==> src/rtl/memseq.sv <==
// memseq: byte-serial load/store sequencer for the robin CPU.
// Moves one 1, 2, 4 or DATA_BYTES byte access big-endian (MSB at the lowest
// address) over an 8-bit block RAM port with separate read/write addresses.
// Load results are sign- or zero-extended to 8*DATA_BYTES bits.
//
// Ports:
//   clk, reset      clock, asynchronous active-high reset
//   req_*           request handshake (valid/ready), kind, size, sign, addr, data
//   rsp_valid       one-cycle completion pulse
//   rsp_rdata       load result, held until the next load completes
//   busy            access in progress
//   mem_*           8-bit RAM port (read addr, write addr, write data/strobe,
//                   read data returning READ_LATENCY edges after mem_raddr)
module memseq #(
  parameter int addr_width   = 9,
  parameter int DATA_BYTES   = 4,
  parameter int READ_LATENCY = 2
) (
  input  logic                    clk,
  input  logic                    reset,
  input  logic                    req_valid,
  output logic                    req_ready,
  input  logic                    req_write,
  input  logic [1:0]              req_size,
  input  logic                    req_signed,
  input  logic [addr_width-1:0]   req_addr,
  input  logic [8*DATA_BYTES-1:0] req_wdata,
  output logic                    rsp_valid,
  output logic [8*DATA_BYTES-1:0] rsp_rdata,
  output logic                    busy,
  output logic [addr_width-1:0]   mem_raddr,
  output logic [addr_width-1:0]   mem_waddr,
  output logic [7:0]              mem_data_in,
  output logic                    mem_write,
  input  logic [7:0]              mem_data_out
);

  localparam int W  = 8 * DATA_BYTES;
  localparam int CW = $clog2(DATA_BYTES + 1);

  typedef enum logic [1:0] {IDLE, READ, WRITE} state_t;

  state_t                  state;
  logic [CW-1:0]           n_r;        // byte count of the current access
  logic [CW-1:0]           issued;     // addresses issued / bytes written so far
  logic [CW-1:0]           captured;   // read bytes captured so far
  logic                    signed_r;
  logic [W-1:0]            acc;        // read accumulator, MSB first
  logic [W-1:0]            wbuf;       // remaining store bytes, left-aligned
  logic [READ_LATENCY-1:0] vpipe;      // one bit per read byte in flight

  logic [CW-1:0]           req_n;
  int unsigned             req_n_int;
  int unsigned             n_int;
  logic [W-1:0]            req_aligned;
  logic [W-1:0]            load_data;
  logic [W-1:0]            load_ext;
  logic                    sign_bit;
  logic                    accept;
  logic                    issue;
  logic                    capture;

  assign req_ready = (state == IDLE) && !reset;
  assign busy      = (state != IDLE);
  assign accept    = req_valid && req_ready;
  assign n_int     = 32'(n_r);

  // Byte count for the incoming request, clamped to the data path width.
  always_comb begin
    req_n_int = 1;
    case (req_size)
      2'd0:    req_n_int = 1;
      2'd1:    req_n_int = 2;
      2'd2:    req_n_int = 4;
      default: req_n_int = DATA_BYTES;
    endcase
    if (req_n_int > DATA_BYTES) req_n_int = DATA_BYTES;
    req_n = CW'(req_n_int);
    // Left-align the used store bytes so the MSB always leaves from the top.
    req_aligned = req_wdata << (8 * (DATA_BYTES - req_n_int));
  end

  assign issue   = (accept && !req_write) || ((state == READ) && (issued < n_r));
  assign capture = vpipe[READ_LATENCY-1];
  assign load_data = {acc[W-9:0], mem_data_out};

  // Extension of the final load value: bytes at or above n_r are filled.
  always_comb begin
    sign_bit = 1'b0;
    load_ext = '0;
    for (int unsigned b = 0; b < DATA_BYTES; b++) begin
      if (b == n_int - 1) sign_bit = signed_r && load_data[8*b+7];
    end
    for (int unsigned b = 0; b < DATA_BYTES; b++) begin
      if (b < n_int) load_ext[8*b +: 8] = load_data[8*b +: 8];
      else           load_ext[8*b +: 8] = {8{sign_bit}};
    end
  end

  always_ff @(posedge clk or posedge reset) begin
    if (reset) begin
      state       <= IDLE;
      n_r         <= '0;
      issued      <= '0;
      captured    <= '0;
      signed_r    <= 1'b0;
      acc         <= '0;
      wbuf        <= '0;
      vpipe       <= '0;
      rsp_valid   <= 1'b0;
      rsp_rdata   <= '0;
      mem_raddr   <= '0;
      mem_waddr   <= '0;
      mem_data_in <= '0;
      mem_write   <= 1'b0;
    end else begin
      rsp_valid <= 1'b0;

      vpipe[0] <= issue;
      for (int unsigned i = 1; i < READ_LATENCY; i++) vpipe[i] <= vpipe[i-1];

      if (capture) begin
        acc      <= load_data;
        captured <= captured + CW'(1);
      end

      case (state)
        IDLE: begin
          mem_write <= 1'b0;
          if (accept) begin
            n_r      <= req_n;
            signed_r <= req_signed;
            issued   <= CW'(1);
            captured <= '0;
            if (req_write) begin
              mem_waddr   <= req_addr;
              mem_data_in <= req_aligned[W-1 -: 8];
              wbuf        <= req_aligned << 8;
              mem_write   <= 1'b1;
              if (req_n == CW'(1)) rsp_valid <= 1'b1;
              else                 state     <= WRITE;
            end else begin
              mem_raddr <= req_addr;
              state     <= READ;
            end
          end
        end

        READ: begin
          if (issued < n_r) begin
            mem_raddr <= mem_raddr + addr_width'(1);
            issued    <= issued + CW'(1);
          end
          if (capture && (captured == n_r - CW'(1))) begin
            rsp_rdata <= load_ext;
            rsp_valid <= 1'b1;
            state     <= IDLE;
          end
        end

        WRITE: begin
          mem_waddr   <= mem_waddr + addr_width'(1);
          mem_data_in <= wbuf[W-1 -: 8];
          wbuf        <= wbuf << 8;
          mem_write   <= 1'b1;
          issued      <= issued + CW'(1);
          // Last byte goes out now; returning to IDLE lets a follow-on store
          // be accepted in the response cycle with no write gap.
          if (issued == n_r - CW'(1)) begin
            rsp_valid <= 1'b1;
            state     <= IDLE;
          end
        end

        default: state <= IDLE;
      endcase
    end
  end

endmodule

==> config.mk <==
export PLATFORM = asap7
export DESIGN_NAME = memseq
export DESIGN_NICKNAME = d
export VERILOG_FILES = /design/src/rtl/memseq.sv
export SDC_FILE = /design/constraint.sdc
export NUM_CORES = 1
export LEC_CHECK = 0
export BUFFER_PORTS_ARGS = -buffer_cell BUFx2_ASAP7_75t_R
export CAP_MARGIN = 10
export CELL_PAD_IN_SITES_DETAIL_PLACEMENT = 0
export CELL_PAD_IN_SITES_GLOBAL_PLACEMENT = 2
export CORE_MARGIN = 1
export CORE_UTILIZATION = 30
export CORNER = BC
export CTS_CLUSTER_DIAMETER = 25
export CTS_CLUSTER_SIZE = 24
export DETAILED_ROUTE_END_ITERATION = 6
export GPL_TIMING_DRIVEN = 0
export PLACE_DENSITY = 0.65
export SYNTH_ARGS = -nofsm -noshare
export SYNTH_HDL_FRONTEND = slang
export SYNTH_SLANG_ARGS = --single-unit
==> constraint.sdc <==
# times in ps, capacitances in fF
create_clock -name clk -period 1310 [get_ports clk]
set_input_delay 65.5 -clock clk [delete_from_list [all_inputs] [get_ports clk]]
set_output_delay 65.5 -clock clk [all_outputs]
set_load 0.5 [all_outputs]
== Yosys cells after proc, flatten, opt, wreduce, memory -nomap -nowiden ==
Cells that the tools add are included.
Cells by class
  $lt $le $gt $ge: 6
  mux-type cells: 44
  add/subtract/negate cells: 7
  equality and inequality tests: 16
  reductions and logical operators: 25
  shifts and indexed selects: 1
Operators by type and width (count)
  $eq 2x32->1 const A: 2
  $mux 32: 2
  $pmux 32 s2: 1
  $mux 8: 6
  $mux 9: 5
  $pmux 9 s2: 2
  $eq 1x32->1 const A: 1
  $gt 32x3->1 const B: 1
  $logic_not 32->1: 1
  $shl 32x32->32: 1
  $sub 3x29->29 const A: 1
  $add 9x1->9 const B: 2
  $mux 3: 6
  $pmux 8 s2: 1
  $mux 1: 11
  $mux 2: 5
  $logic_and 1x1->1: 9
  $pmux 3 s3: 1
  $ne 2x2->1 const B: 4
  $reduce_and 4->1: 2
  $add 3x1->3 const B: 2
  $eq 3x3->1: 2
  $lt 1x3->1 const A: 2
  $lt 2x3->1 const A: 2
  other kinds (19): 27
Storage, ports and cells
  output and inout bits: 62
  input bits: 56
  word-level logic and storage cells: 113
  flip-flop bits (word level): 130

== Depth between registers and ports, before layout ==
Gate-level depths: netlist of the first run.
  depth in word-level cells: 9
  depth in mapped cells: 8
  depth with buffers taken out: 6

== Worst setup path before layout of the first run ==
No wires, ideal clock.
  kind: input -> register
  start: input reset
  end: register mem_waddr[1]
  slack: 794.1 ps
  setup time: 14.7 ps
  path buffers: 2
  data arrival time: 501.2 ps
  required time: 1295.3 ps
  cell stages on the path: 6
  cells stage by stage: INVx1 AND4x2 OR2x2 BUFx3 BUFx4f AO22x2
Between the ends
  cells in the longest elaborated chain, start to end: 5
RTL lines
  from (decl): RTL line 20  | input logic reset,
  $logic_not 1->1 (no source line)
  $logic_and 1x1->1: RTL line 63  | assign req_ready = (state == IDLE) && !reset;
  $logic_and 1x1->1: RTL line 65  | assign accept = req_valid && req_ready;
  $ne 2x2->1 (no source line)
  $reduce_and 3->1 (no source line)
  to (signal assigned): RTL line 136  | mem_waddr <= req_addr;
  to (signal assigned): RTL line 162  | mem_waddr <= mem_waddr + addr_width'(1);
  to (decl): RTL line 32  | output logic [addr_width-1:0] mem_waddr,
Every way passes these cells.
A chain may end at the register's enable or synchronous reset.

== Final worst setup path of the first run ==
  start: input reset
  end: output req_ready
Between the ends
  cells in the longest elaborated chain, start to end: 2
RTL lines
  $logic_not 1->1 (no source line)
  $logic_and 1x1->1: RTL line 63
  to (decl): RTL line 22  | output logic req_ready,
Every way passes these cells.

==> impl_metrics.yaml, run 1 <==
sta:
  drv_slew: 0
  rsz0062_at_grt: "false"
  relSlewSlack_pct: 76.78
  fin_crit_sh_pct: 18.44
  hold_viol: 0
  final-setup-viol-count: 0
  finalSetupTns_ps: 0
  tightest_slew_ps: 74.30
  fin_crit_ps: 241.5
  max_freq_mhz: 4141
  fin_skew_ps: 4.061
synth:
  synth_most_common_cell: "INVx1"
  syn_area_um2: 96.08
  synth_area_leaders: "DFFASRHQNx1 (48%), INVx1 (5.8%), OA211x2 (5.5%), OA21x2 (5.2%), AOI21x1 (4.7%)"
  ys_async_sr_fraction_pct: 100.0
  synth_common_cells: "INVx1 (127), DFFASRHQNx1 (122), NAND2x1 (52)"
  ys_warn_count: 1
  netlist.area_leader.share_pct: 48.13
  synth_top_cell_by_area: "DFFASRHQNx1"
  ys_ff_latch: 122
  yosysUniqueCellTypes: 42
  synthCells: 668
  synth_area_per_cell_um2: 0.1438
  synth_flop_cell: "DFFASRHQNx1"
  ys_seq_area_share_pct: 48.13
final_layout:
  fillers: 1634
  postLayoutCellArea_um2: 119.2
  syn2layout_area_growth_pct: 24.10
  multi_input_area_um2: 40.47
  layout.nets: 981
  drive_gt1_share_pct: 37.95
  n_antenna_cell: 0
  final-seq-area_um2: 46.25
floorplanning:
  rows: 65
  start_util_pct: 30.72
  die_x_um: 19.90
  io_pins: 118
  die-area_um2: 395.9
  core_um2: 312.7
  die_h_um: 19.90
place:
  detailed_place_hpwl_um: 1815
  place.port_buffers: 115
  placedInstanceArea_um2: 114.2
  place.gp.congestion: 0.5349
clock_tree:
  cts_buffers: 17
  cts_setup_buffers: 0
  cts_htree_levels: 4
  clock_path_buffers: 2
  cts_sinks: 122
  post_cts_resized: 0
  cts_tree: "done"
  path_clk_slew_ps: 13
  clk_latency_ps: 64
  hold_buffers: 0
  ctsRootBufferMaster: "BUFx4"
power_and_ir_drop:
  p_leak_uw: 0.06220
  combPwrFrac_pct: 43.2
  power.net_switching_uw: 275.0
  power.density_nw_per_um2: 6394
  pwr-share-clk_pct: 20.7
  switching_share_pct: 36.07
  pwr-share-seq_pct: 36.1
  vdd_drop_max_mv: 1.346
  p_int_uw: 487.3
worst_setup_path:
  ff2ff_setup_slack_ps: 1089
  setup.worst_path.start_class: "input pin"
  cp-end-kind: "output pin"
  worstRegToRegCells: 7
  critPathKind: "input pin to output pin"
  cp.required_ps: 1245
  cp_cell_sequence: "BUFx2 > INVx3 > BUFx16f > AND2x2 > BUFx2"
  crit_arrival_ps: 176
  cpPeakStageDelay_ps: 30
  crit_slowest_cell: "BUFx16f"
  path_depth: 5
  critical_path_buf_inv_count: 4
  cp_max_fo: 52
  crit_family: "buffers and inverters"
  cp_common_cell: "BUFx2"
routing:
  wire_per_inst_um: 2.324
  drt_pass1_iterations: 4
  wl_um: 2482
  drt_iter0_drc: 222
  antenna_left: 0
  viasPerCell: 6.703
  vias: 7159
  route.detailed.drc: 0
status:
  outcome: "finished clean"
grt:
  grtUsageTotal_pct: 7.793
  grt_pass1_wl_um: 3757
  grt-ovfl-total: 0
  grt_max_degree: 56
  first_global_vias: 6662
worst_hold_path:
  hold_path.class: "input pin to async pin"
run:
  drv_cap: 0
[path summary, 6_finish.rpt]
path / from / end
worst max register to register: n_r[1] / rsp_rdata[4]
max in group asynchronous: reset / rsp_rdata[17]
worst min register to register: vpipe[0] / vpipe[1]
min in group clk: req_signed / signed_r
worst max-delay path: reset / req_ready
worst min-delay path: reset / wbuf[29]
[per-layer routing]
layer / vias up / GRT usage (%) / wire length (um)
M4: 65 / 2.624 / 186
M6: 0 / 0 / 0
M7: - / 0 / 0
M5: 0 / 1.802 / 65
M3: 371 / 15.09 / 1170
M1: 2665 / - / -
M2: 4058 / 18.65 / 1060
[sequential cells by signal, summed over array words and instances (netlist names)]
| register | count |
|---|---|
| mem_raddr | 9 |
| wbuf | 24 |
| n_r | 3 |
| mem_waddr | 9 |
| rsp_valid | 1 |
| rsp_rdata | 32 |
| issued | 3 |
| signed_r | 1 |
| captured | 3 |
| state | 2 |
| vpipe | 2 |
| mem_write | 1 |
| acc | 24 |
| mem_data_in | 8 |
[stage by stage]
step | setup slack [ps] | util (%) | total power (uW) | hold slack [ps] | std cells
after detailed placement | 1027 | 36.52 | 611.8 | 31.32 | 1036
after global placement | 670.7 | 36.31 | 613.0 | 31.06 | 1034
after floorplan | 794.1 | - | 532.6 | 30.83 | 789
after CTS | 1068 | 38.13 | 768.9 | 15.24 | 1068
final | 1068 | 38.13 | 762.3 | 14.97 | 1068
after global routing | 1064 | 38.13 | 793.1 | 12.98 | 1068
[cell usage in the layout (no fill, tap or decap), types with 15 or more instances in the layout]
cell type / count
BUFx2: 139
DFFASRHQNx1: 122
AOI21x1: 39
OA211x2: 45
OA21x2: 49
BUFx10: 16
TIEHIx1: 122
OR3x1: 17
AO21x1: 36
AND3x1: 15
INVx1: 126
AND2x2: 20
NAND2x1: 52
[cell families after synthesis]
family | count (synthesis) | share of synthesized area [%]
other | 1 | 0.04552
xor gates and xnor gates | 7 | 1.184
AOI/OAI and AO/OA | 236 | 28.44
DFF | 122 | 48.13
buffers and inverters | 170 | 9.697
and+or+nand+nor | 132 | 12.50
[power groups by stage]
stage	logic [uW]	clock network [uW]	registers, uW
5_1_grt	349	164	280
3_3_place_gp	331	0	282
6_report	330	158	275
4_1_cts	333	160	276
2_1_floorplan	260	0	273
3_5_place_dp	332	0	279
[area by class of cell]
type	count	share of cell area [%]
flip-flops and latches	122	38.79
multi-input cells	375	33.94
repair buffers	117	7.569
inverters	128	4.732
tie cells	122	4.475
clock buffers	20	3.314
well taps	130	3.179
plain buffers	42	3.106
clock inverters	12	0.8926
(Power assumes the default switching activity.)
==> run 2, diff against run 1 <==
==> constraint.sdc (replaced) <==
# times in ps, capacitances in fF
create_clock -name clk -period 250 [get_ports clk]
set_input_delay 12.5 -clock clk [delete_from_list [all_inputs] [get_ports clk]]
set_output_delay 12.5 -clock clk [all_outputs]
set_load 0.5 [all_outputs]
==> run 2 against run 1 <==
Compared with the run above: the flow now finishes with violations (negative hold slack); count of clock-buffer cells in the layout is 1 higher; critical path type is now register to register; via count is 7.6% higher; register-to-register slack worse by 1100 ps; non-clock buffer count is 142 higher.
==> impl_metrics.yaml, run 2 (synthesized netlist as in run 1, its figures left out) <==
clock_tree:
  clock_path_buffers: 2
  cts_buffers: 17
  path_clk_slew_ps: 13
  ctsRootBufferMaster: "BUFx4"
  clk_latency_ps: 64
  cts_htree_levels: 4
  cts_setup_buffers: 0
  cts_tree: "done"
  cts_sinks: 122
routing:
  wire_per_inst_um: 2.105
  viasPerCell: 6.369
  wl_m2_um: 1053
  drt_pass1_iterations: 4
  route.detailed.drc: 0
  m3WireLength_um: 1253
  antenna_left: 0
  m4_length_um: 178
  vias: 7706
  drt_iter0_drc: 180
  wl_um: 2547
final_layout:
  syn2layout_area_growth_pct: 34.66
  final_cell_mix: "BUFx2 (283), INVx1 (126), DFFASRHQNx1 (122), TIEHIx1 (122), NAND2x1 (52)"
  drive_gt1_share_pct: 46.11
  final_common_cell: "BUFx2"
  regMostFlops: "rsp_rdata"
  largest_reg_flops: 32
  top_regs: "rsp_rdata: 32 flops, acc: 24 flops, wbuf: 24 flops"
  fin_util_pct: 41.37
  fillers: 1748
  layout.nets: 1123
  final-seq-area_um2: 46.25
  multi_input_area_um2: 40.47
  n_antenna_cell: 0
sta:
  relSlewSlack_pct: 13.51
  drv_slew: 0
  max_freq_mhz: 4463
  fin_skew_ps: 4.226
  fin_crit_ps: 224.1
  hold_slack_ps: -1.362
  final-setup-viol-count: 0
  finalSetupTns_ps: 0
  rsz0062_at_grt: "false"
  tightest_slew_ps: 276.8
  fin_crit_sh_pct: 89.63
  hold_viol: 1
run:
  drv_cap: 0
worst_setup_path:
  timing.rr.end: "mem_waddr[3]"
  setup.worst_path.start_class: "register"
  worstRegToRegCells: 9
  cp_max_fo: 10
  cp.required_ps: 299
  ff2ff_setup_slack_ps: 26
  critPathKind: "register to register"
  r2r-start: "state[1]"
  cp-end-kind: "register"
  crit_arrival_ps: 273
place:
  detailed_place_hpwl_um: 1784
  place.gp.congestion: 0.5353
  place.port_buffers: 115
grt:
  grt_pass1_wl_um: 3917
  grt-ovfl-total: 0
  first_global_vias: 7324
  grtUsageTotal_pct: 8.053
  grt_max_degree: 127
status:
  outcome: "complete, but fails checks"
  violations: "negative hold slack"
floorplanning:
  start_util_pct: 30.72
  die_x_um: 19.90
  die-area_um2: 395.9
  io_pins: 118
  core_um2: 312.7
  die_h_um: 19.90
  rows: 65
power_and_ir_drop:
  p_total_uw: 4159
  vdd_drop_max_mv: 6.578
  power.density_nw_per_um2: 32140
  p_leak_uw: 0.06850
worst_hold_path:
  hold_path.class: "input pin to async pin"
[run 2: how the worst max path moves through the flow]
stage / startpoint / end / slack (ps) / cells after the start
3_5_place_dp: reset / mem_waddr[1] / -35 / 7
5_1_grt: reset / mem_waddr[3] / 5 / 10
3_3_place_gp: reset / mem_waddr[1] / -39 / 7
6_report: state[1] / mem_waddr[3] / 26 / 9
4_1_cts: reset / mem_waddr[3] / 10 / 9
2_1_floorplan: reset / mem_waddr[1] / 25 / 6
[run 2: through the flow]
| step | setup slack, ps | instances | instance area [um^2] |
|---|---|---|---|
| CTS | 10.43 | 1204 | 128.9 |
| detailed placement | -35.21 | 1034 | 113.6 |
| global route | 5.425 | 1210 | 129.4 |
| floorplan | 24.74 | 789 | 101.4 |
| global placement | -38.71 | 1034 | 113.6 |
| finish | 25.93 | 1210 | 129.4 |
[run 2: cell type report]
| cell class | instances | share of cell area [%] |
|---|---|---|
| plain buffers | 42 | 2.862 |
| clock buffers | 21 | 3.324 |
| clock inverters | 11 | 0.7550 |
| inverters | 128 | 4.384 |
| multi-input cells | 375 | 31.28 |
| flip-flops and latches | 122 | 35.74 |
| well taps | 130 | 2.930 |
| tie cells | 122 | 4.124 |
| repair buffers | 259 | 14.59 |
[run 2: critical path, cell delays in order (launching register included)]
cell,delay (ps)
DFFASRHQNx1,39
BUFx3,20
INVx1,15
AND2x2,19
BUFx3,20
BUFx3,22
BUFx2,26
AO21x1,22
AOI21x1,9
BUFx2,14
[run 2: power by group]
group	internal [uW]	switching, uW
registers	1200	248
clock network	512	349
logic	984	868
total	2690	1460
[run 2: layer usage]
metal / share of wire (%) / global-route usage, %
M7: 0 / 0
M6: 0 / 0
M5: 2.4 / 1.719
M4: 7.0 / 2.624
M3: 49 / 16.36
M2: 41 / 18.56
[run 2: what timing repair did]
action / CTS / global route
hold endpoints to repair: 65 / 8
gates resized for setup: 0 / 1
hold buffers: 138 / 6
setup endpoints to repair: 0 / 2
==> run 3, diff against run 2 <==
--- a/config.mk
+++ b/config.mk
@@ -16,7 +16,7 @@
 export CTS_CLUSTER_SIZE = 24
 export DETAILED_ROUTE_END_ITERATION = 6
 export GPL_TIMING_DRIVEN = 0
-export PLACE_DENSITY = 0.65
+export PLACE_DENSITY = 0.67
 export SYNTH_ARGS = -nofsm -noshare
 export SYNTH_HDL_FRONTEND = slang
 export SYNTH_SLANG_ARGS = --single-unit
==> constraint.sdc (replaced) <==
# times in ps, capacitances in fF
create_clock -name clk -period 189 [get_ports clk]
set_input_delay 9.45 -clock clk [delete_from_list [all_inputs] [get_ports clk]]
set_output_delay 9.45 -clock clk [all_outputs]
set_load 0.5 [all_outputs]
==> run 3 against run 2 <==
Compared with the run above: worst setup slack worse by 43 ps; total power up 41%; largest power group unchanged; sequential power up 32%; critical endpoint is now rsp_rdata[5]; maximum frequency up 8.6%; hold slack better by 2.2 ps; combinational power up 50%; sequential share of layout area down 2.5 points; first-iteration DRC count down 2.2%; non-clock buffer count up 69; the run ends with negative setup slack unresolved; die area unchanged.
==> impl_metrics.yaml, run 3 (synthesized netlist as in run 1, its figures left out) <==
place:
  place.gp.congestion: 0.5334
  placedInstanceArea_um2: 114.1
  place.port_buffers: 115
  detailed_place_hpwl_um: 1768
  place_inst: 1034
  pre_cts_ws_ps: -49.91
final_layout:
  syn2layout_area_growth_pct: 44.96
  postLayoutCellArea_um2: 139.3
  final_common_cell: "BUFx2"
  layout.nets: 1193
  final_cell_mix: "BUFx2 (299), INVx1 (123), DFFASRHQNx1 (122), TIEHIx1 (122), NAND2x1 (50)"
  largest_reg_flops: 32
  final_cells: 1280
  top_regs: "rsp_rdata: 32 flops, acc: 24 flops, wbuf: 24 flops"
  regMostFlops: "rsp_rdata"
  n_antenna_cell: 0
  drive_gt1_share_pct: 50.26
sta:
  fin_skew_ps: 4.430
  finalSetupTns_ps: -624.9
  max_freq_mhz: 4848
  fin_crit_ps: 206.3
  relSlewSlack_pct: 47.16
  rsz0062_at_grt: "true"
  tightest_slew_ps: 169.1
  setup_slack_ps: -17.27
  hold_viol: 0
  final-setup-viol-count: 66
  drv_slew: 0
  fin_crit_sh_pct: 109.1
status:
  outcome: "complete, but fails checks"
  violations: "negative setup slack"
grt:
  grt-ovfl-total: 0
  grtUsageTotal_pct: 8.240
  grt_pass1_wl_um: 4008
  first_global_vias: 7469
  grt_max_degree: 87
clock_tree:
  cts_tree: "done"
  path_clk_slew_ps: 12
  cts_sinks: 122
  clock_path_buffers: 2
  ctsRootBufferMaster: "BUFx4"
  clk_latency_ps: 64
  cts_htree_levels: 4
  cts_buffers: 17
routing:
  m3WireLength_um: 1350
  antenna_left: 0
  wl_um: 2683
  viasPerCell: 6.265
  drt_iter0_drc: 176
  vias: 8019
  m4_length_um: 186
  drt_pass1_iterations: 4
  route.detailed.drc: 0
  wl_m2_um: 1088
  wire_per_inst_um: 2.096
floorplanning:
  die_h_um: 19.90
  start_util_pct: 30.72
  die-area_um2: 395.9
  core_um2: 312.7
  io_pins: 118
  die_x_um: 19.90
  rows: 65
power_and_ir_drop:
  p_total_uw: 5857
  vdd_drop_max_mv: 9.445
  p_leak_uw: 0.08013
  power.density_nw_per_um2: 42050
worst_hold_path:
  hold_path.class: "input pin to async pin"
worst_setup_path:
  crit_arrival_ps: 254
  cp.required_ps: 237
  critPathKind: "register to register"
  setup.worst_path.start_class: "register"
  cp-end-kind: "register"
  cp_max_fo: 7
run:
  drv_cap: 0
run 3: cell types whose count changed in the layout (fill, tap and decap cells not counted), sizes merged:
cell and delta:
NOR2 +1, INV -3, BUF +70, CKINVDC +2
run 3: final cells by class:
type | instances | area [um^2]
flip-flops and latches | 122 | 46.25
multi-input cells | 376 | 41.79
tie cells | 122 | 5.336
repair buffers | 329 | 25.41
well taps | 130 | 3.791
plain buffers | 41 | 5.074
inverters | 128 | 6.022
clock inverters | 10 | 1.137
fillers | 1695 | 173.5
clock buffers | 22 | 4.476
run 3: timing repair:
item	4_1_cts	5_1_grt
resized for setup	40	36
pin swaps	12	25
setup buffers	24	18
endpoints found under the hold margin	190	3
hold buffers	161	3
endpoints found under the setup margin	85	80
gates cloned	5	4
run 3: stage by stage:
stage          utilization, %  hold slack (ps)
6_report                44.54           0.8728
5_1_grt                 44.54           0.4218
4_1_cts                 43.44          0.07390
3_5_place_dp            36.49            26.74
3_3_place_gp            36.49            26.66
2_1_floorplan               -            11.85
run 3: power by group:
part	internal (uW)	switching [uW]	leakage, uW
Sequential	1580	332	0.0144
Combinational	1540	1240	0.0607
Clock	699	465	0.00499
run 3: metal layers:
metal / up-vias / GRT usage (%) / share of wire [%]
M4: 65 / 2.445 / 6.9
M1: 3091 / - / -
M5: 0 / 1.646 / 2.1
M2: 4500 / 18.85 / 41
M7: - / 0 / 0
M6: 0 / 0 / 0
M3: 363 / 17.11 / 50
run 3: worst paths after layout:
path / slack (ps) / cells past startpoint / startpoint / end
worst max-delay path: -17 / 8 / n_r[1] / rsp_rdata[5]
worst min-delay path: 0.9 / 5 / reset / wbuf[29]
worst max register to register: -17 / 8 / n_r[1] / rsp_rdata[5]
worst min register to register: 31 / 1 / vpipe[0] / vpipe[1]
max in group asynchronous: 85 / 6 / reset / captured[0]
min in group clk: 3 / 5 / req_addr[8] / mem_raddr[8]
run 3: worst max-delay path: stages, from the launching register on:
cell and delay [ps]:
DFFASRHQNx1 42, BUFx6f 17, XOR2x1 19, OR4x2 33, AOI211x1 14, BUFx6f 17
BUFx6f 14, AND3x1 18, AO21x2 13
